This run uses the ASAP7 PDK with modified .lib files. The gates' delay, capacitance and power values were changed, so the results differ from those of the original ASAP7. The other PDK files (.lef, .gds, wire RC) are unchanged.

<file path="config.mk">
export PLATFORM = asap7
export DESIGN_NAME = log_compress
export DESIGN_NICKNAME = d
export VERILOG_FILES = /design/src/rtl/mfcc_pkg.sv /design/src/rtl/lead_one_det32.sv /design/src/rtl/log_compress.sv
export SDC_FILE = /design/constraint.sdc
export NUM_CORES = 1
export LEC_CHECK = 0
export ABC_AREA = 1
export BUFFER_PORTS_ARGS = -buffer_cell BUFx4_ASAP7_75t_R
export CORE_MARGIN = 0.75
export CORE_UTILIZATION = 64
export CORNER = TC
export DETAILED_ROUTE_END_ITERATION = 16
export GPL_TIMING_DRIVEN = 0
export PLACE_DENSITY = 0.82
export SYNTH_ARGS = -nofsm -noshare
export SYNTH_HDL_FRONTEND = slang
export SYNTH_SLANG_ARGS = --single-unit
export TC_NLDM_LIB_FILES = /design/modified/asap7sc7p5t_AO_RVT_TT_nldm_211120.lib /design/modified/asap7sc7p5t_INVBUF_RVT_TT_nldm_220122.lib /design/modified/asap7sc7p5t_OA_RVT_TT_nldm_211120.lib /design/modified/asap7sc7p5t_SIMPLE_RVT_TT_nldm_211120.lib /design/modified/asap7sc7p5t_SEQ_RVT_TT_nldm_220123.lib
</file>
<file path="constraint.sdc">
# times in ps, capacitances in fF
create_clock -name clk -period 1420 [get_ports clk]
set_clock_uncertainty 10 [all_clocks]
set_input_delay 71 -clock clk [delete_from_list [all_inputs] [get_ports clk]]
set_output_delay 71 -clock clk [all_outputs]
set_load 0.5 [all_outputs]
</file>
<file path="src/rtl/mfcc_pkg.sv">
// Shared constants and helpers for the MFCC front end: ln2 scale, default
// parameters, the log2 mantissa table generator and 16-bit saturation.
package mfcc_pkg;

  localparam int LN2_Q16      = 45426;
  localparam int Q_L_DEF      = 11;
  localparam int IN_FRAC_DEF  = 16;
  localparam int N_MEL_DEF    = 32;
  localparam int LUT_BITS_DEF = 6;

  // Residual width used by the interpolating build.
  localparam int RES_BITS = 8;

  // log2 is carried as signed Q6.16 with one guard bit on the integer part.
  localparam int L2_FRAC = 16;
  localparam int EXP_W   = 7;
  localparam int L2_W    = EXP_W + L2_FRAC;
  localparam int ENTRY_W = L2_FRAC + 1;
  localparam int PROD_W  = 40;

  localparam logic signed [PROD_W-1:0] SAT_MAX = 32767;
  localparam logic signed [PROD_W-1:0] SAT_MIN = -32768;

  // round(log2(1 + i / 2^lut_bits) * 2^16) by repeated squaring in Q2.30;
  // i == 2^lut_bits yields exactly 65536, the interpolation end point.
  function automatic logic [ENTRY_W-1:0] log2_lut_entry(input int unsigned i,
                                                        input int unsigned lut_bits);
    logic [63:0] x;
    logic [20:0] acc;
    x   = ((64'd1 << lut_bits) + 64'(i)) << (30 - lut_bits);
    acc = '0;
    for (int b = 0; b < 20; b++) begin
      x   = (x * x) >> 30;
      acc = {acc[19:0], 1'b0};
      if (x >= (64'd2 << 30)) begin
        acc[0] = 1'b1;
        x      = x >> 1;
      end
    end
    return ENTRY_W'((acc + 21'd8) >> 4);
  endfunction

  function automatic logic [15:0] sat16(input logic signed [PROD_W-1:0] v);
    if (v > SAT_MAX) return 16'h7FFF;
    if (v < SAT_MIN) return 16'h8000;
    return v[15:0];
  endfunction

endpackage

</file>
<file path="src/rtl/lead_one_det32.sv">
// Combinational 32-bit priority encoder: index of the most significant set
// bit, plus a flag for an all-zero input (index reads 0 in that case).
module lead_one_det32 (
  input  logic [31:0] i_x,
  output logic [4:0]  o_p,
  output logic        o_zero
);

  // NOTE: o_p gets a default before the loop so no path leaves it unassigned
  // and no latch is inferred; later iterations override, so the highest set
  // bit wins.
  always_comb begin
    o_p = '0;
    for (int i = 0; i < 32; i++) begin
      if (i_x[i]) o_p = 5'(i);
    end
  end

  assign o_zero = (i_x == '0);

endmodule

</file>
<file path="src/rtl/log_compress.sv">
// Streaming ln() of mel filterbank energies, fixed 4-cycle latency, with a
// band counter flagging the last band of each frame. Build option
// LOG_INTERP_EN enables linear interpolation between log2 table entries.
module log_compress
  import mfcc_pkg::*;
#(
  parameter int Q_L      = Q_L_DEF,
  parameter int IN_FRAC  = IN_FRAC_DEF,
  parameter int N_MEL    = N_MEL_DEF,
  parameter int LUT_BITS = LUT_BITS_DEF
) (
  input  logic        clk,
  input  logic        rst_n,
  input  logic [31:0] energy_in,
  input  logic        data_valid,
  output logic [15:0] log_out,
  output logic        log_valid,
  output logic        log_last
);

  localparam int SHIFT = 32 - Q_L;
  localparam int CNT_W = (N_MEL > 1) ? $clog2(N_MEL) : 1;
`ifdef LOG_INTERP_EN
  localparam int FRAC_W = LUT_BITS + RES_BITS;
  localparam int LUT_N  = (1 << LUT_BITS) + 1;
`else
  localparam int FRAC_W = LUT_BITS;
  localparam int LUT_N  = 1 << LUT_BITS;
`endif
  localparam logic signed [PROD_W-1:0] LN2_W = PROD_W'(LN2_Q16);
  localparam logic signed [PROD_W-1:0] RND_W = PROD_W'(1) <<< (SHIFT - 1);

  // Constant log2 mantissa table, folded at elaboration.
  logic [ENTRY_W-1:0] w_lut [LUT_N];
  for (genvar g = 0; g < LUT_N; g++) begin : g_lut
    assign w_lut[g] = log2_lut_entry(g, LUT_BITS);
  end

  logic                     r_run;
  logic                     r_v1, r_v2, r_v3, r_v4;
  logic                     w_in_valid;
  logic [4:0]               w_p1;
  logic                     w_zero1;
  logic [31:0]              r_x1;
  logic [4:0]               r_p1, r_p2;
  logic                     r_zero1, r_zero2, r_zero3, r_zero4;
  logic [FRAC_W-1:0]        w_frac;
  logic [LUT_BITS-1:0]      w_idx, r_idx2;
  logic signed [EXP_W-1:0]  w_exp;
  logic [ENTRY_W-1:0]       w_mant;
  logic signed [L2_W-1:0]   w_l2, r_l2;
  logic signed [PROD_W-1:0] w_l2x, w_prod, r_prod4, w_rnd;
  logic [CNT_W-1:0]         r_band_cnt;
  logic                     w_band_end;

  // The first edge after reset release only arms the pipeline input.
  assign w_in_valid = data_valid & r_run;

  lead_one_det32 u_lod (
    .i_x    (energy_in),
    .o_p    (w_p1),
    .o_zero (w_zero1)
  );

  // S2: normalise so the leading one sits at bit 31, keep the bits below it.
  assign w_frac = FRAC_W'((r_x1 << (5'd31 - r_p1)) >> (31 - FRAC_W));
  assign w_idx  = w_frac[FRAC_W-1 -: LUT_BITS];

`ifdef LOG_INTERP_EN
  logic [RES_BITS-1:0]          w_res, r_res2;
  logic [LUT_BITS:0]            w_idx_hi;
  logic [ENTRY_W-1:0]           w_diff;
  logic [ENTRY_W+RES_BITS-1:0]  w_step;

  assign w_res    = w_frac[RES_BITS-1:0];
  assign w_idx_hi = {1'b0, r_idx2} + 1'b1;
  assign w_diff   = w_lut[w_idx_hi] - w_lut[r_idx2];
  assign w_step   = w_diff * r_res2;
  assign w_mant   = w_lut[r_idx2] + ENTRY_W'(w_step >> RES_BITS);
`else
  assign w_mant   = w_lut[r_idx2];
`endif

  // S3: integer part of log2 is the leading-one position less the input scale.
  assign w_exp = EXP_W'(r_p2) - EXP_W'(IN_FRAC);
  assign w_l2  = $signed({w_exp, {L2_FRAC{1'b0}}}) + $signed(L2_W'(w_mant));

  // S4: ln = log2 * ln2, then round half-up down to Q_L fraction bits.
  assign w_l2x  = PROD_W'(r_l2);
  assign w_prod = w_l2x * LN2_W;
  assign w_rnd  = (r_prod4 + RND_W) >>> SHIFT;

  assign w_band_end = (r_band_cnt == CNT_W'(N_MEL - 1));

  always_ff @(posedge clk or negedge rst_n) begin
    if (!rst_n) begin
      r_run      <= 1'b0;
      r_v1       <= 1'b0;
      r_v2       <= 1'b0;
      r_v3       <= 1'b0;
      r_v4       <= 1'b0;
      log_valid  <= 1'b0;
      log_last   <= 1'b0;
      log_out    <= '0;
      r_band_cnt <= '0;
    end else begin
      r_run     <= 1'b1;
      r_v1      <= w_in_valid;
      r_v2      <= r_v1;
      r_v3      <= r_v2;
      r_v4      <= r_v3;
      log_valid <= r_v4;
      log_last  <= r_v4 && w_band_end;
      if (r_v4) begin
        log_out    <= r_zero4 ? 16'h8000 : sat16(w_rnd);
        r_band_cnt <= w_band_end ? '0 : r_band_cnt + CNT_W'(1);
      end
    end
  end

  // NOTE: datapath registers carry no reset; the reset valid chain already
  // marks their contents meaningless, so resetting them only costs routing.
  always_ff @(posedge clk) begin
    if (w_in_valid) begin
      r_x1    <= energy_in;
      r_p1    <= w_p1;
      r_zero1 <= w_zero1;
    end
    if (r_v1) begin
      r_idx2  <= w_idx;
      r_p2    <= r_p1;
      r_zero2 <= r_zero1;
`ifdef LOG_INTERP_EN
      r_res2  <= w_res;
`endif
    end
    if (r_v2) begin
      r_l2    <= w_l2;
      r_zero3 <= r_zero2;
    end
    if (r_v3) begin
      r_prod4 <= w_prod;
      r_zero4 <= r_zero3;
    end
  end

endmodule

</file>
<file path="asap7_excerpts/config.mk">
# Some lines of asap7/config.mk
# The design's config.mk overrides what is set with ?=.
export DONT_USE_CELLS          = *x1p*_ASAP7* *xp*_ASAP7*
export DONT_USE_CELLS          += SDF* ICG*
export IO_PLACER_H             ?= M4
export IO_PLACER_V             ?= M5
export MIN_ROUTING_LAYER       ?= M2
export MIN_CLK_ROUTING_LAYER   ?= M4
export MAX_ROUTING_LAYER       ?= M7
</file>
<file path="asap7_excerpts/tech.lef">
# Some lines of asap7/lef/asap7_tech_1x_201209.lef
LAYER M2
  TYPE ROUTING ;
  DIRECTION HORIZONTAL ;
  WIDTH 0.018 ;
  PITCH 0.045 0.036 ;
END M2
LAYER M3
  TYPE ROUTING ;
  DIRECTION VERTICAL ;
  PITCH 0.036 ;
  WIDTH 0.018 ;
END M3
LAYER M4
  TYPE ROUTING ;
  DIRECTION HORIZONTAL ;
  PITCH 0.048 ;
  WIDTH 0.024 ;
END M4
LAYER M5
  TYPE ROUTING ;
  DIRECTION VERTICAL ;
  PITCH 0.048 ;
  WIDTH 0.024 ;
END M5
LAYER M6
  TYPE ROUTING ;
  DIRECTION HORIZONTAL ;
  PITCH 0.064 ;
  WIDTH 0.032 ;
END M6
LAYER M7
  TYPE ROUTING ;
  DIRECTION VERTICAL ;
  PITCH 0.064 ;
  WIDTH 0.032 ;
  TYPE ROUTING ;
  DIRECTION VERTICAL ;
END M7
# Some lines of asap7/lef/asap7sc7p5t_28_R_1x_220121a.lef
SITE asap7sc7p5t
  CLASS CORE ;
  SIZE 0.054 BY 0.270 ;
END asap7sc7p5t
</file>
<file path="asap7_excerpts/setRC.tcl">
# Some lines of asap7/setRC.tcl
# kohm/um and fF/um, for estimates until the routed wires are extracted.
set_layer_rc -layer M2 -resistance 4.62311E-02 -capacitance 1.84542E-01
set_layer_rc -layer M3 -resistance 3.63251E-02 -capacitance 1.53955E-01
set_layer_rc -layer M4 -resistance 2.03083E-02 -capacitance 1.89434E-01
set_layer_rc -layer M5 -resistance 1.93005E-02 -capacitance 1.71593E-01
set_layer_rc -layer M6 -resistance 1.18619E-02 -capacitance 1.76146E-01
set_layer_rc -layer M7 -resistance 1.25311E-02 -capacitance 1.47030E-01
set_wire_rc -signal -resistance 3.23151E-02 -capacitance 1.73323E-01
set_wire_rc -clock -resistance 5.13971E-02 -capacitance 1.44549E-01
</file>
<file path="asap7_excerpts/modified/cells.lib">
/* modified .lib: these are not the original PDK's values */
/* Excerpt of the modified library that the flow read. It holds, for a selection of cell families,
   the type with the most instances after synthesis of the first run. It also covers part of the
   worst setup path after layout of the first run. Delay tables are given for some arcs of that
   path, cut to the rows and columns near its slews and loads. Where several tables fit an arc's
   edges, the slowest sets its delay; tables that set no delay on this path are left out. The other
   tables are samples, cut to their first index points. Units and nominal conditions, the same in
   each file, are given once. Everything else is left out. */
/* /design/modified/asap7sc7p5t_AO_RVT_TT_nldm_211120.lib (modified) */
library (asap7sc7p5t_AO_RVT_TT_nldm_211120) {
  delay_model : table_lookup;
  capacitive_load_unit (1,ff);
  leakage_power_unit : "1pW";
  time_unit : "1ps";
  voltage_unit : "1V";
  input_threshold_pct_fall : 50;
  input_threshold_pct_rise : 50;
  nom_voltage : 0.7;
  output_threshold_pct_fall : 50;
  output_threshold_pct_rise : 50;
  slew_lower_threshold_pct_fall : 10;
  slew_lower_threshold_pct_rise : 10;
  slew_upper_threshold_pct_fall : 90;
  slew_upper_threshold_pct_rise : 90;
  lu_table_template (delay_template_7x7_x1) {
    variable_1 : input_net_transition;
    variable_2 : total_output_net_capacitance;
  }
  cell (AO21x1_ASAP7_75t_R) {
    area : 0.08748;
    leakage_power () {
      value : 129.826;
    }
    pin (Y) {
      direction : output;
      function : "(A1 * A2) + (B)";
      max_capacitance : 46.08;
      timing () {
        related_pin : "B";
        timing_sense : positive_unate;
        timing_type : combinational;
        when : "(!A1 * A2)";
        cell_fall (delay_template_7x7_x1) {
          index_1 ("10, 20, 40");
          index_2 ("1.44, 2.88");
          values ( \
            "38.6692, 46.775", \
            "42.5788, 50.698", \
            "49.3957, 57.6468" \
          );
        }
      }
    }
    pin (A1) {
      direction : input;
      capacitance : 0.567145;
    }
    pin (A2) {
      direction : input;
      capacitance : 0.58142;
    }
    pin (B) {
      direction : input;
      capacitance : 0.582152;
    }
  }
}
/* /design/modified/asap7sc7p5t_INVBUF_RVT_TT_nldm_220122.lib (modified) */
library (asap7sc7p5t_INVBUF_RVT_TT_nldm_211120) {
  lu_table_template (delay_template_7x7_x1) {
    variable_1 : input_net_transition;
    variable_2 : total_output_net_capacitance;
  }
  cell (BUFx2_ASAP7_75t_R) {
    area : 0.0729;
    leakage_power () {
      value : 115.962;
    }
    pin (Y) {
      direction : output;
      function : "A";
      max_capacitance : 92.16;
      timing () {
        related_pin : "A";
        timing_sense : positive_unate;
        timing_type : combinational;
        cell_rise (delay_template_7x7_x1) {
          index_1 ("40, 80");
          index_2 ("5.76, 11.52");
          values ( \
            "43.0626, 56.4652", \
            "51.7534, 65.2281" \
          );
        }
      }
    }
    pin (A) {
      direction : input;
      capacitance : 0.539622;
    }
  }
  cell (INVx1_ASAP7_75t_R) {
    area : 0.04374;
    leakage_power () {
      value : 57.2979;
    }
    pin (Y) {
      direction : output;
      function : "!A";
      max_capacitance : 46.08;
      timing () {
        related_pin : "A";
        timing_sense : negative_unate;
        timing_type : combinational;
        cell_fall (delay_template_7x7_x1) {
          index_1 ("40, 80, 160");
          index_2 ("1.44, 2.88, 5.76");
          values ( \
            "26.7339, 36.8748, 52.5735", \
            "35.5769, 49.7949, 70.7138", \
            "46.8584, 66.5482, 95.5924" \
          );
        }
      }
    }
    pin (A) {
      direction : input;
      capacitance : 0.508341;
    }
  }
}
/* /design/modified/asap7sc7p5t_OA_RVT_TT_nldm_211120.lib (modified) */
library (asap7sc7p5t_OA_RVT_TT_nldm_211120) {
  lu_table_template (delay_template_7x7_x1) {
    variable_1 : input_net_transition;
    variable_2 : total_output_net_capacitance;
  }
  cell (OAI21x1_ASAP7_75t_R) {
    area : 0.11664;
    leakage_power () {
      value : 75.6459;
    }
    pin (Y) {
      direction : output;
      function : "(!A1 * !A2) + (!B)";
      max_capacitance : 46.08;
      timing () {
        related_pin : "A2";
        timing_sense : negative_unate;
        timing_type : combinational;
        cell_rise (delay_template_7x7_x1) {
          index_1 ("10, 20, 40");
          index_2 ("0.72, 1.44");
          values ( \
            "16.718, 20.7849", \
            "20.2464, 24.6084", \
            "25.4124, 30.619" \
          );
        }
      }
    }
    pin (A1) {
      direction : input;
      capacitance : 0.956664;
    }
    pin (A2) {
      direction : input;
      capacitance : 0.819147;
    }
    pin (B) {
      direction : input;
      capacitance : 1.07559;
    }
  }
}
/* /design/modified/asap7sc7p5t_SIMPLE_RVT_TT_nldm_211120.lib (modified) */
library (asap7sc7p5t_SIMPLE_RVT_TT_nldm_211120) {
  lu_table_template (delay_template_7x7_x1) {
    variable_1 : input_net_transition;
    variable_2 : total_output_net_capacitance;
  }
  power_lut_template (power_template_7x7_x1) {
    variable_1 : input_transition_time;
    variable_2 : total_output_net_capacitance;
  }
  cell (AND2x2_ASAP7_75t_R) {
    area : 0.08748;
    leakage_power () {
      value : 113.837;
    }
    pin (Y) {
      direction : output;
      function : "(A * B)";
      max_capacitance : 92.16;
      timing () {
        related_pin : "A";
        timing_sense : positive_unate;
        timing_type : combinational;
        cell_rise (delay_template_7x7_x1) {
          index_1 ("5, 10, 20");
          index_2 ("1.44, 2.88");
          values ( \
            "18.4443, 21.8454", \
            "19.594, 22.9849", \
            "21.7853, 25.1703" \
          );
        }
      }
    }
    pin (A) {
      direction : input;
      capacitance : 0.463993;
    }
    pin (B) {
      direction : input;
      capacitance : 0.505269;
    }
  }
  cell (FAx1_ASAP7_75t_R) {
    area : 0.20412;
    leakage_power () {
      value : 229.164;
    }
    pin (CON) {
      direction : output;
      function : "(!A * !B) + (!A * !CI) + (!B * !CI)";
      max_capacitance : 46.08;
      timing () {
        related_pin : "CI";
        timing_sense : negative_unate;
        timing_type : combinational;
        when : "(A * !B)";
        cell_fall (delay_template_7x7_x1) {
          index_1 ("40, 80, 160");
          index_2 ("1.44, 2.88");
          values ( \
            "54.6092, 70.2214", \
            "71.2971, 92.0986", \
            "93.2389, 120.678" \
          );
        }
      }
      internal_power () {
        related_pin : "CI";
        when : "(!A * B)";
        rise_power (power_template_7x7_x1) {
          index_1 ("5, 10");
          index_2 ("0.72, 1.44, 2.88");
          values ( \
            "0.206446, 0.207247, 0.208007", \
            "0.204986, 0.205691, 0.206625" \
          );
        }
      }
    }
    pin (SN) {
      direction : output;
      function : "(A * B * !CI) + (A * !B * CI) + (!A * B * CI) + (!A * !B * !CI)";
      max_capacitance : 46.08;
    }
    pin (A) {
      direction : input;
      capacitance : 1.84523;
    }
    pin (B) {
      direction : input;
      capacitance : 2.01668;
    }
    pin (CI) {
      direction : input;
      capacitance : 1.5094;
    }
  }
  cell (NAND2x1_ASAP7_75t_R) {
    area : 0.08748;
    leakage_power () {
      value : 48.3548;
    }
    pin (Y) {
      direction : output;
      function : "(!A) + (!B)";
      max_capacitance : 46.08;
      timing () {
        related_pin : "A";
        timing_sense : negative_unate;
        timing_type : combinational;
        cell_rise (delay_template_7x7_x1) {
          index_1 ("20, 40, 80");
          index_2 ("1.44, 2.88");
          values ( \
            "23.8182, 31.2269", \
            "32.1568, 40.8244", \
            "44.2563, 55.8192" \
          );
        }
      }
    }
    pin (A) {
      direction : input;
      capacitance : 1.02979;
    }
    pin (B) {
      direction : input;
      capacitance : 1.02994;
    }
  }
  cell (NOR2x1_ASAP7_75t_R) {
    area : 0.08748;
    leakage_power () {
      value : 73.0359;
    }
    pin (Y) {
      direction : output;
      function : "(!A * !B)";
      max_capacitance : 46.08;
      timing () {
        related_pin : "A";
        timing_sense : negative_unate;
        timing_type : combinational;
        cell_fall (delay_template_7x7_x1) {
          index_1 ("160, 320");
          index_2 ("0.72, 1.44, 2.88");
          values ( \
            "48.9809, 58.9758, 75.8713", \
            "67.0755, 80.4692, 103.075" \
          );
        }
      }
    }
    pin (A) {
      direction : input;
      capacitance : 0.971319;
    }
    pin (B) {
      direction : input;
      capacitance : 0.986665;
    }
  }
  cell (OR3x1_ASAP7_75t_R) {
    area : 0.08748;
    leakage_power () {
      value : 95.8229;
    }
    pin (Y) {
      direction : output;
      function : "(A) + (B) + (C)";
      max_capacitance : 46.08;
      timing () {
        related_pin : "A";
        timing_sense : positive_unate;
        timing_type : combinational;
        cell_rise (delay_template_7x7_x1) {
          index_1 ("5, 10, 20");
          index_2 ("0.72, 1.44");
          values ( \
            "23.0171, 28.3114", \
            "25.9161, 31.2004", \
            "30.8898, 36.1869" \
          );
        }
      }
    }
    pin (A) {
      direction : input;
      capacitance : 0.63883;
    }
    pin (B) {
      direction : input;
      capacitance : 0.597307;
    }
    pin (C) {
      direction : input;
      capacitance : 0.597616;
    }
  }
  cell (TIEHIx1_ASAP7_75t_R) {
    area : 0.04374;
    leakage_power () {
      value : 0.692698;
    }
    pin (H) {
      direction : output;
      function : "1";
    }
  }
  cell (XNOR2x2_ASAP7_75t_R) {
    area : 0.16038;
    pin (Y) {
      direction : output;
      function : "(A * B) + (!A * !B)";
      max_capacitance : 92.16;
      timing () {
        related_pin : "B";
        timing_sense : positive_unate;
        timing_type : combinational;
        when : "A";
        cell_fall (delay_template_7x7_x1) {
          index_1 ("20, 40, 80");
          index_2 ("1.44, 2.88");
          values ( \
            "36.3826, 40.8086", \
            "42.0218, 46.4359", \
            "50.7879, 55.4483" \
          );
        }
      }
    }
    pin (A) {
      direction : input;
      capacitance : 0.836483;
    }
    pin (B) {
      direction : input;
      capacitance : 0.808699;
    }
  }
  cell (XOR2x2_ASAP7_75t_R) {
    area : 0.16038;
    leakage_power () {
      value : 136.398;
    }
    pin (Y) {
      direction : output;
      function : "(A * !B) + (!A * B)";
      max_capacitance : 92.16;
      internal_power () {
        related_pin : "B";
        when : "!A";
        rise_power (power_template_7x7_x1) {
          index_1 ("5, 10");
          index_2 ("1.44, 2.88");
          values ( \
            "0.215884, 0.222636", \
            "0.212829, 0.219953" \
          );
        }
      }
    }
    pin (A) {
      direction : input;
      capacitance : 0.79192;
    }
    pin (B) {
      direction : input;
      capacitance : 0.835947;
    }
  }
}
/* /design/modified/asap7sc7p5t_SEQ_RVT_TT_nldm_220123.lib (modified) */
library (asap7sc7p5t_SEQ_RVT_TT_nldm_220123) {
  lu_table_template (delay_template_7x7) {
    variable_1 : input_net_transition;
    variable_2 : total_output_net_capacitance;
  }
  power_lut_template (passive_power_template_7x1) {
    variable_1 : input_transition_time;
  }
  cell (DFFHQNx1_ASAP7_75t_R) {
    area : 0.2916;
    leakage_power () {
      value : 261.9;
    }
    pin (QN) {
      direction : output;
      function : "IQN";
      max_capacitance : 46.08;
      timing () {
        related_pin : "CLK";
        timing_sense : non_unate;
        timing_type : rising_edge;
        cell_rise (delay_template_7x7) {
          index_1 ("10, 20");
          index_2 ("1.44, 2.88");
          values ( \
            "89.8627, 103.199", \
            "95.339, 108.673" \
          );
        }
      }
    }
    pin (CLK) {
      direction : input;
      capacitance : 0.422515;
      internal_power () {
        when : "(!D * !QN)";
        fall_power (passive_power_template_7x1) {
          index_1 ("5, 10");
          values ( \
            "0.401686, 0.399284" \
          );
        }
      }
    }
    pin (D) {
      direction : input;
      capacitance : 0.497352;
    }
    ff (IQN,IQNN) {
      clocked_on : "CLK";
      next_state : "!D";
    }
  }
}
</file>
Results with the modified .lib:
## Yosys cells after proc, flatten, opt, wreduce, memory -nomap -nowiden

Memory sizes are Yosys's and may differ from the RTL's.
Cells that the tools add are included.

- Flip-flop bits (word level): 142
- Memory bits (read-only): 1088
- Input bits: 35
- Output and inout port bits: 18
- Memories: 1

- Add/sub/neg operators: 5
- Multiply operators: 1
- Order comparisons: 3
- Equal/unequal tests: 1
- Shift-type cells: 1
- Muxes and demuxes: 43
- Bitwise operators: 2
- Reductions and logical operators: 6

Memory list:

| name | depth | bits a word | read ports | clocked after memory_dff | write ports | line | source |
|---|---|---|---|---|---|---|---|
| (no name shown) | 64 | 17 | 1 | 0 | 0 | log_compress.sv:81 | `assign w_mant = w_lut[r_idx2];` |

Operators with widths:

| operator | count |
|---|---|
| $mux 16 | 5 |
| $mux 4 | 16 |
| $add 40x22->40 const B | 1 |
| $mul 23x16->39 const B | 1 |
| $mux 17 | 2 |
| $logic_not 32->1 | 1 |
| $shl 32x5->31 | 1 |
| $mux 3 | 8 |
| $add 22x18->23 | 1 |
| $gt 19x16->1 const B | 1 |
| $lt 19x16->1 const B | 1 |
| $reduce_or 16->1 | 1 |
| $mux 2 | 4 |
| $reduce_or 8->1 | 1 |
| $ge 7x7->1 const B | 1 |
| $mux 1 | 7 |
| $not 6->7 | 1 |
| $sub 5x5->6 const B | 1 |
| $add 5x1->5 const B | 1 |
| $eq 5x5->1 const B | 1 |
| $mux 5 | 1 |
| $sub 5x5->5 const A | 1 |
| $reduce_or 4->1 | 1 |
| $reduce_or 2->1 | 1 |
| other kinds (2) | 2 |

## Logic depth before layout (Yosys ltp)

Gate-level depths: netlist of the first run.

- Word-level depth: 30
- Mapped depth: 22
- Depth with buffers taken out: 21

## By module

A second synthesis of the first run with hierarchy kept.

- Cell total of the unflattened synthesis: 1674
- Area, all modules: 195.591 um^2

Modules (own cells, without submodules):

| module | instances | cells an instance | area each (um^2) | seq. area each (um^2) |
|---|---|---|---|---|
| log_compress | 1 | 1597 | 188.898 | 36.567 |
| lead_one_det32 | 1 | 77 | 6.692 | 0.000 |

## Worst setup path after synthesis of the first run

No wires, ideal clock.

- Kind: flip-flop to flip-flop
- Start point: register r_l2[21]
- End point: register r_prod4[34]
- Setup time: 30.9 ps
- Data arrival time: 1153.4 ps
- Path slack: 225.6 ps
- Cell stages (with the launch flop): 18
- Path buffers: 2
- Cell sequence: DFFHQNx1 BUFx2 BUFx2 XOR2x2 FAx1 INVx1 FAx1 FAx1 INVx1 FAx1 NOR2x1 AO21x1 AO21x1 AO221x1 AO221x1 AO21x1 XNOR2x2 OAI21x1

- Word-level cells in the longest chain between the ends: 1

Ends and longest elaborated chain:

| item | line | source |
|---|---|---|
| start, declared | log_compress.sv:51 | `logic signed [L2_W-1:0] w_l2, r_l2;` |
| start signal, assigned | log_compress.sv:138 | `r_l2 <= w_l2;` |
| $mul 23x16->39 | log_compress.sv:90 | `assign w_prod = w_l2x * LN2_W;` |
| end signal, assigned | log_compress.sv:142 | `r_prod4 <= w_prod;` |
| end, declared | log_compress.sv:52 | `logic signed [PROD_W-1:0] w_l2x, w_prod, r_prod4, w_rnd;` |

No other way between the ends.
A chain may end at the register's enable or synchronous reset.

## Final worst setup path of the first run

- Start point: register r_l2[10]
- End point: register r_prod4[34]

Same word-level chain as after synthesis.

## The excerpt's cells in the synthesized netlist of the first run

Cells by type:

| cell | count | total area (um^2) |
|---|---|---|
| INVx1 | 240 | 10.498 |
| AO21x1 | 194 | 16.971 |
| XOR2x2 | 154 | 24.699 |
| AND2x2 | 131 | 11.460 |
| NOR2x1 | 125 | 10.935 |
| NAND2x1 | 115 | 10.060 |
| FAx1 | 91 | 18.575 |
| DFFHQNx1 | 89 | 25.952 |
| BUFx2 | 71 | 5.176 |
| OAI21x1 | 42 | 4.899 |
| XNOR2x2 | 31 | 4.972 |
| OR3x1 | 25 | 2.187 |
| TIEHIx1 | 1 | 0.044 |
| other types (32) | 345 | 46.846 |
| all cells | 1654 | 193.272 |

## Worst setup path after layout of the first run, arc by arc

With extracted wires. A load is pins plus wire; the timer also models wire resistance, so a delay can differ from the table's value at that load.

- Kind: flip-flop to flip-flop
- Clock arrival at the launching flip-flop: 98.2 ps

Arc by arc:

| cell | arc | edge in and out | wire delay to the input (ps) | slew at the input (ps) | load (fF) | arc delay (ps) |
|---|---|---|---|---|---|---|
| DFFHQNx1 | CLK -> QN | rise -> rise | 0.0 | 17.7 | 1.76 | 97.0 |
| BUFx2 | A -> Y | rise -> rise | 0.1 | 46.4 | 10.73 | 54.7 |
| INVx1 | A -> Y | rise -> fall | 3.6 | 63.6 | 5.61 | 61.6 |
| NAND2x1 | A -> Y | fall -> rise | 1.5 | 77.7 | 1.95 | 47.5 |
| FAx1 | A -> CON | rise -> fall | 0.2 | 50.0 | 2.18 | 62.2 |
| FAx1 | CON -> SN | fall -> rise | 0.0 | 80.6 | 2.14 | 78.3 |
| FAx1 | B -> SN | rise -> rise | 0.1 | 133.3 | 1.65 | 150.7 |
| FAx1 | CI -> CON | rise -> fall | 0.1 | 128.6 | 2.43 | 101.7 |
| FAx1 | CON -> SN | fall -> rise | 0.0 | 126.0 | 1.57 | 82.3 |
| FAx1 | CI -> CON | rise -> fall | 0.1 | 134.0 | 2.67 | 107.6 |
| FAx1 | CON -> SN | fall -> rise | 0.0 | 129.3 | 2.73 | 105.3 |
| NOR2x1 | A -> Y | rise -> fall | 0.6 | 186.7 | 1.26 | 59.9 |
| AO21x1 | A2 -> Y | fall -> fall | 0.1 | 63.3 | 1.39 | 54.2 |
| AO21x1 | A1 -> Y | fall -> fall | 0.1 | 23.9 | 1.99 | 47.0 |
| AO221x1 | B2 -> Y | fall -> fall | 0.1 | 28.9 | 0.80 | 53.3 |
| AO221x1 | C -> Y | fall -> fall | 0.1 | 20.8 | 0.62 | 50.4 |
| AO21x1 | B -> Y | fall -> fall | 0.0 | 17.6 | 1.82 | 43.6 |
| XNOR2x2 | B -> Y | fall -> fall | 0.4 | 27.0 | 0.98 | 36.9 |
| OAI21x1 | A2 -> Y | fall -> rise | 0.1 | 12.5 | 0.62 | 17.0 |

- Data arrival time: 1416.6 ps
- Required time: 1484.4 ps
- Path slack: 67.8 ps

Results with the modified .lib:
==> flow_metrics.tcl, run 1 <==
set metrics [dict create \
    ctsRootBufferMaster "BUFx4_ASAP7_75t_R" \
    period_needed_ps 1352 \
    yosysUniqueCellTypes 45 \
    min-delay-start "energy_in[15]" \
    startpoint_type "flip-flop" \
    post_route_cells_drive_above_1_share_pct 34.1 \
    grt_first_pass_wirelength_um 6390 \
    drt.antenna.violating_nets 0 \
    worstMarginPinSlew_ps 187 \
    dp_hpwl_um 3150 \
    crit_path_frequent_cell "FAx1_ASAP7_75t_R" \
    cp_slowest_stage_delay_ps 213 \
    synthesis.area_um2 193 \
    post_cts_resized 0 \
    post-route-period-util_pct 95.2 \
    nNetsFinal 1900 \
    routed_wl_um 3890 \
    endpoint_kind "flip-flop" \
    synth_top_cell_by_area "DFFHQNx1_ASAP7_75t_R" \
    clk_latency_ps 101 \
    run_status "finished clean" \
    slew_headroom_pct 41.7 \
    yosys_register_bits 117 \
    critical_path_class "flip-flop to flip-flop" \
    dieHeight_um 18.9 \
    clock.fmax_mhz 740 \
    floorplan.die_area_um2 356 \
    area_growth_pct 9.05 \
    port_buffers 52 \
    seq_total_area_yosys_pct 18.9 \
    grt_setup_unrepaired "no" \
    worst-endpoint-required_ps 1484 \
    ys_warn_count 1 \
    post-route-drc-count 0 \
    route.detailed.wl_per_inst_um 2.03 \
    drt_iter0_drc 351 \
    cts_made_buffers 17 \
    regToRegStartpoint "r_l2[10]" \
    cp_cell_sequence "BUFx2, INVx1, NAND2x1, FAx1, FAx1, FAx1, FAx1, NOR2x1, AO21x1, AO21x1, AO221x1, AO221x1, AO21x1, XNOR2x2, OAI21x1" \
    hold_class "primary input to flip-flop" \
    instances_no_fill 1915 \
    drt_pass1_iterations 4 \
    critPathArrivalTime_ps 1417 \
    max_cap_viol_count 0 \
    io_pins 53 \
    clock-sinks 117 \
    die_width_um 18.9 \
    via_per_inst 7.38 \
    wl_m3_um 2140 \
    final_report_hold_violation_count 0 \
    cts.reportedPaths.clkPinSlew_ps 19 \
    timing.critical_path.fanout_max 10 \
    clock_tree.buffer_depth 2 \
    floorplan.initialDensity_pct 64.5 \
    grtUsageTotal_pct 13.5 \
    synth_top_area_share_pct 13.4 \
    gp_congestion 0.610 \
    wirelength_m2_um 1300 \
    postSynthAreaPerCell_um2 0.117 \
    detailroute.via_count 14100 \
    setup-violations-final 0 \
    synth_area_leaders "DFFHQNx1_ASAP7_75t_R, XOR2x2_ASAP7_75t_R, FAx1_ASAP7_75t_R" \
    setup-tns-final_ps 0 \
    timing.final.max_slew_violations 0 \
    grt-ovfl-total 0 \
    timing.critical_path.slowest_stage_cell "FAx1_ASAP7_75t_R" \
    synthCells 1654 \
    grt_start_max_net_pins 29 \
    grt_pass1_vias 13500 \
    fp.coreArea_um2 300 \
    floorplan.rows 64 \
    cts_tree "built" \
    insertedDiodeCount 0 \
    routed-wl-m4_um 394 \
    h_tree_depth_reported_by_cts 4 \
    critPathLaunch "r_l2[10]" \
    placed_cells_incl_taps 1862 \
]
==> metal layers <==
layer,vias up,track usage [%],share of wire (%)
M3,904,30.7,55
M6,0,0,0
M2,7776,29.8,33
M4,90,2.29,10
M7,-,0,0
M5,0,1.95,1.5
M1,5356,-,-
==> worst max-delay path: cells and delay by family (launching register included) <==
kind | cells | cell delay [ps]
AND/OR/NAND/NOR | 2 | 107
XOR/XNOR | 1 | 37
buffers and inverters | 2 | 116
AO/OA/AOI/OAI | 6 | 266
flip-flops | 1 | 97
adder cells (fa/ha/maj) | 4 | 688
==> per-stage QoR <==
stage	area, um^2	utilization [%]	hold slack [ps]	worst slack (ps)
after floorplan	194	-	25.4	226
after global placement	204	68.0	62.3	101
after detailed placement	204	68.0	62.8	91.0
after CTS	211	70.4	4.18	87.1
after global routing	211	70.4	1.72	31.5
final	211	70.4	5.68	67.8
==> path summary, 6_finish.rpt <==
kind | slack (ps) | cells past startpoint | endpoint
setup reg to reg | 68 | 15 | r_prod4[34]
setup / recovery | 68 | 15 | r_prod4[34]
max in group asynchronous | 1329 | 4 | r_v2
hold / removal | 6 | 3 | r_x1[15]
hold reg to reg | 84 | 1 | r_p2[4]
min in group asynchronous | 20 | 4 | log_out[9]
==> cells by family after synthesis <==
group,synth area share [%]
buffers and inverters,8.86
flip-flops,18.9
other,0.0226
AND/OR/NAND/NOR,22.8
adder cells (fa/ha/maj),10.4
XOR/XNOR,16.2
AO/OA/AOI/OAI,22.9
==> state kept, by name, indices dropped and copies added, names as in the netlist <==
| register | flops |
|---|---|
| log_last | 1 |
| log_out | 16 |
| log_valid | 1 |
| r_band_cnt | 5 |
| r_idx2 | 6 |
| r_l2 | 21 |
| r_p1 | 5 |
| r_p2 | 5 |
| r_prod4 | 17 |
| r_run | 1 |
| r_v1 | 1 |
| r_v2 | 1 |
| r_v3 | 1 |
| r_v4 | 1 |
| r_x1 | 31 |
| r_zero1 | 1 |
| r_zero2 | 1 |
| r_zero3 | 1 |
| r_zero4 | 1 |
==> cell usage in the layout (no fill, tap or decap), drive strengths merged, types with 2 or more instances in the layout <==
master,Yosys,layout
BUF,77,170
OAI22,6,6
INV,251,261
OR3,25,25
NOR2,127,127
OR2,7,7
AND2,132,132
OR4,3,3
AOI221,3,3
AND4,5,5
AOI21,30,30
OA21,39,39
NAND2,115,115
XNOR2,39,39
AO22,8,8
AND5,2,2
MAJ,12,12
OA211,24,24
DFFASRHQN,28,28
DFFHQN,89,89
AO32,11,11
AO221,23,23
AO21,198,198
XOR2,155,155
OA22,12,12
FA,91,91
AOI22,16,16
OAI21,42,42
CKINVDC,0,2
TIEHI,1,29
AOI211,2,2
AND3,79,79
==> cell type report <==
| type | count | area (um^2) |
|---|---|---|
| Multi-Input combinational cell | 1208 | 140 |
| Inverter | 251 | 11.2 |
| Timing Repair Buffer | 73 | 6.84 |
| Tie cell | 29 | 1.27 |
| Fill cell | 1552 | 88.8 |
| Tap cell | 128 | 3.73 |
| Clock inverter | 12 | 1.59 |
| Buffer | 77 | 5.90 |
| Sequential cell | 117 | 36.6 |
| Clock buffer | 20 | 4.10 |
==> cell usage after synthesis, drive strengths merged <==
| library cell | n |
|---|---|
| AND2 | 132 |
| AND3 | 79 |
| AND4 | 5 |
| AND5 | 2 |
| AO21 | 198 |
| AO22 | 8 |
| AO221 | 23 |
| AO32 | 11 |
| AOI21 | 30 |
| AOI211 | 2 |
| AOI22 | 16 |
| AOI221 | 3 |
| BUF | 77 |
| DFFASRHQN | 28 |
| DFFHQN | 89 |
| FA | 91 |
| INV | 251 |
| MAJ | 12 |
| NAND2 | 115 |
| NAND3 | 1 |
| NOR2 | 127 |
| NOR3 | 1 |
| OA21 | 39 |
| OA211 | 24 |
| OA22 | 12 |
| OAI21 | 42 |
| OAI22 | 6 |
| OR2 | 7 |
| OR3 | 25 |
| OR4 | 3 |
| TIEHI | 1 |
| XNOR2 | 39 |
| XOR2 | 155 |
==> what timing repair did <==
action | in CTS | in global routing
hold buffers | 21 | 0
setup buffers | 0 | 0
endpoints found under the hold margin | 46 | 0
Power of run 1 is left out: the tool's default activity adds up to more than one toggle a clock period on the data nets, which glitch-free logic cannot reach.
==> inputs of run 2 (changes only) <==
Settings changed: CORE_ASPECT_RATIO set to 0.6, PLACE_DENSITY 0.82 to 0.88.
Results with the modified .lib:
==> run 2 against run 1 <==
  * Sequential share of layout area about the same
  * Wire length up 9.4%
  * Worst setup slack worse by 7.9 ps
  * Worst hold slack got worse by 2.9 ps
  * Non-clock buffer count is 18 lower
  * Utilization increased by 0.54 points
  * Cell count is 2.5% lower
  * Register-to-register slack got worse by 8 ps
  * Fmax decreased by 0.58%
  * First-iteration DRC count is 30% higher
  * Critical path depth is 4 higher
  * Critical path type unchanged
==> flow_metrics.tcl, run 2 (synthesis gave the netlist of run 1 again) <==
set metrics [dict create \
    run_status "finished clean" \
    layout_top_registers "r_x1 (31), r_l2 (21), r_prod4 (17)" \
    area_growth_pct 8.76 \
    grt_pass1_vias 13500 \
    routed_wl_um 4260 \
    nNetsFinal 1882 \
    drt.antenna.violating_nets 0 \
    fp.coreArea_um2 296 \
    largest_register_ff_count 31 \
    post-route-period-util_pct 95.8 \
    drt_pass1_iterations 5 \
    dp_hpwl_um 3370 \
    pre_cts_slack_ps 79.6 \
    grt_start_max_net_pins 29 \
    floorplan.die_area_um2 358 \
    grt_setup_unrepaired "no" \
    critical_path_class "flip-flop to flip-flop" \
    cts_made_buffers 17 \
    final.hold.worst_slack_ps 2.80 \
    worst-endpoint-required_ps 1480 \
    startpoint_type "flip-flop" \
    grt-ovfl-total 0 \
    cts.reportedPaths.clkPinSlew_ps 15 \
    endpoint_kind "flip-flop" \
    critPathArrivalTime_ps 1420 \
    clock_tree.buffer_depth 2 \
    postLayoutSetupSlackWorst_ps 59.8 \
    clock.fmax_mhz 735 \
    port_buffers 52 \
    mostFrequentLayoutCells "INVx1_ASAP7_75t_R, AO21x1_ASAP7_75t_R, XOR2x2_ASAP7_75t_R" \
    cts_tree "built" \
    cts_post_setup_buffers_inserted 0 \
    hold_depth 2 \
    gp_congestion 0.641 \
    detailroute.via_count 14700 \
    grt_first_pass_wirelength_um 6780 \
    grtUsageTotal_pct 14.8 \
    setup-tns-final_ps 0 \
    route.detailed.wl_per_inst_um 2.28 \
    period_needed_ps 1360 \
    post_cts_resized 0 \
    insertedDiodeCount 0 \
    final_core_utilization_pct 70.9 \
    h_tree_depth_reported_by_cts 4 \
    die_width_um 23.9 \
    clk_latency_ps 97 \
    top_register "r_x1" \
    drt_iter0_drc 456 \
    timing.critical_path.fanout_max 10 \
    slew_headroom_pct 35.8 \
    mostFrequentLayoutCell "INVx1_ASAP7_75t_R" \
    max_cap_viol_count 0 \
    floorplan.rows 49 \
    post-route-drc-count 0 \
    final_report_hold_violation_count 0 \
    dieHeight_um 15.0 \
    via_per_inst 7.89 \
    ctsRootBufferMaster "BUFx8_ASAP7_75t_R" \
    hold_class "primary input to flip-flop" \
    clock-sinks 117 \
    setup-violations-final 0 \
    floorplan.initialDensity_pct 65.2 \
    io_pins 53 \
    timing.final.max_slew_violations 0 \
    worstMarginPinSlew_ps 205 \
    post_route_cells_drive_above_1_share_pct 33.4 \
    depth_of_the_worst_register_to_register_path 19 \
]
## run 2: metal layers
metal  wire (um)  vias up  part of all wire (%)  track usage [%]
M7             0        -                     0                0
M1             -     5320                     -                -
M4           791      109                    19             6.40
M2          1460     7921                    34             36.9
M5            62        4                   1.5             2.12
M6             1        0                 0.023                0
M3          1940     1385                    46             27.0
## run 2: cell type report
type / count / area [um^2]
clock buffer: 21 / 6.21
tap: 98 / 2.86
sequential: 117 / 36.6
fill: 1384 / 86.3
tie: 29 / 1.27
buffer: 77 / 5.90
inverter: 251 / 11.2
timing repair buffer: 55 / 5.53
multi-input combinational: 1208 / 140
clock inverter: 11 / 1.11
## run 2: what timing repair did
action / in CTS / in global routing
hold endpoints to repair: 28 / 1
endpoints found under the setup margin: 0 / 0
hold buffers: 2 / 1
## run 2: final timing paths
| path | start | to | slack, ps |
|---|---|---|---|
| setup / recovery | r_l2[8] | r_prod4[32] | 60 |
| hold / removal | energy_in[16] | r_x1[16] | 3 |
| setup reg to reg | r_l2[8] | r_prod4[32] | 60 |
| hold reg to reg | r_p2[4] | r_p2[4] | 85 |
| max in group asynchronous | rst_n | r_band_cnt[2] | 1333 |
| min in group asynchronous | rst_n | log_out[2] | 6 |
## run 2: metrics by stage
stage	instances	instance area, um^2
floorplan	1682	194
global placement	1832	203
detailed placement	1832	203
CTS	1866	210
global route	1867	210
finish	1867	210
## run 2: critical path, stage by stage (launching register included)
cell	delay [ps]
DFFHQNx1_ASAP7_75t_R	82
BUFx2_ASAP7_75t_R	50
NOR2x1_ASAP7_75t_R	49
INVx1_ASAP7_75t_R	35
XOR2x2_ASAP7_75t_R	41
OA22x2_ASAP7_75t_R	42
FAx1_ASAP7_75t_R	141
FAx1_ASAP7_75t_R	167
INVx1_ASAP7_75t_R	50
FAx1_ASAP7_75t_R	143
INVx1_ASAP7_75t_R	54
FAx1_ASAP7_75t_R	139
NOR2x1_ASAP7_75t_R	53
OA21x2_ASAP7_75t_R	55
AO21x1_ASAP7_75t_R	45
AOI21x1_ASAP7_75t_R	32
OA21x2_ASAP7_75t_R	43
OAI21x1_ASAP7_75t_R	21
XOR2x2_ASAP7_75t_R	45
AO21x2_ASAP7_75t_R	31
Power of run 2 is left out for the same reason.
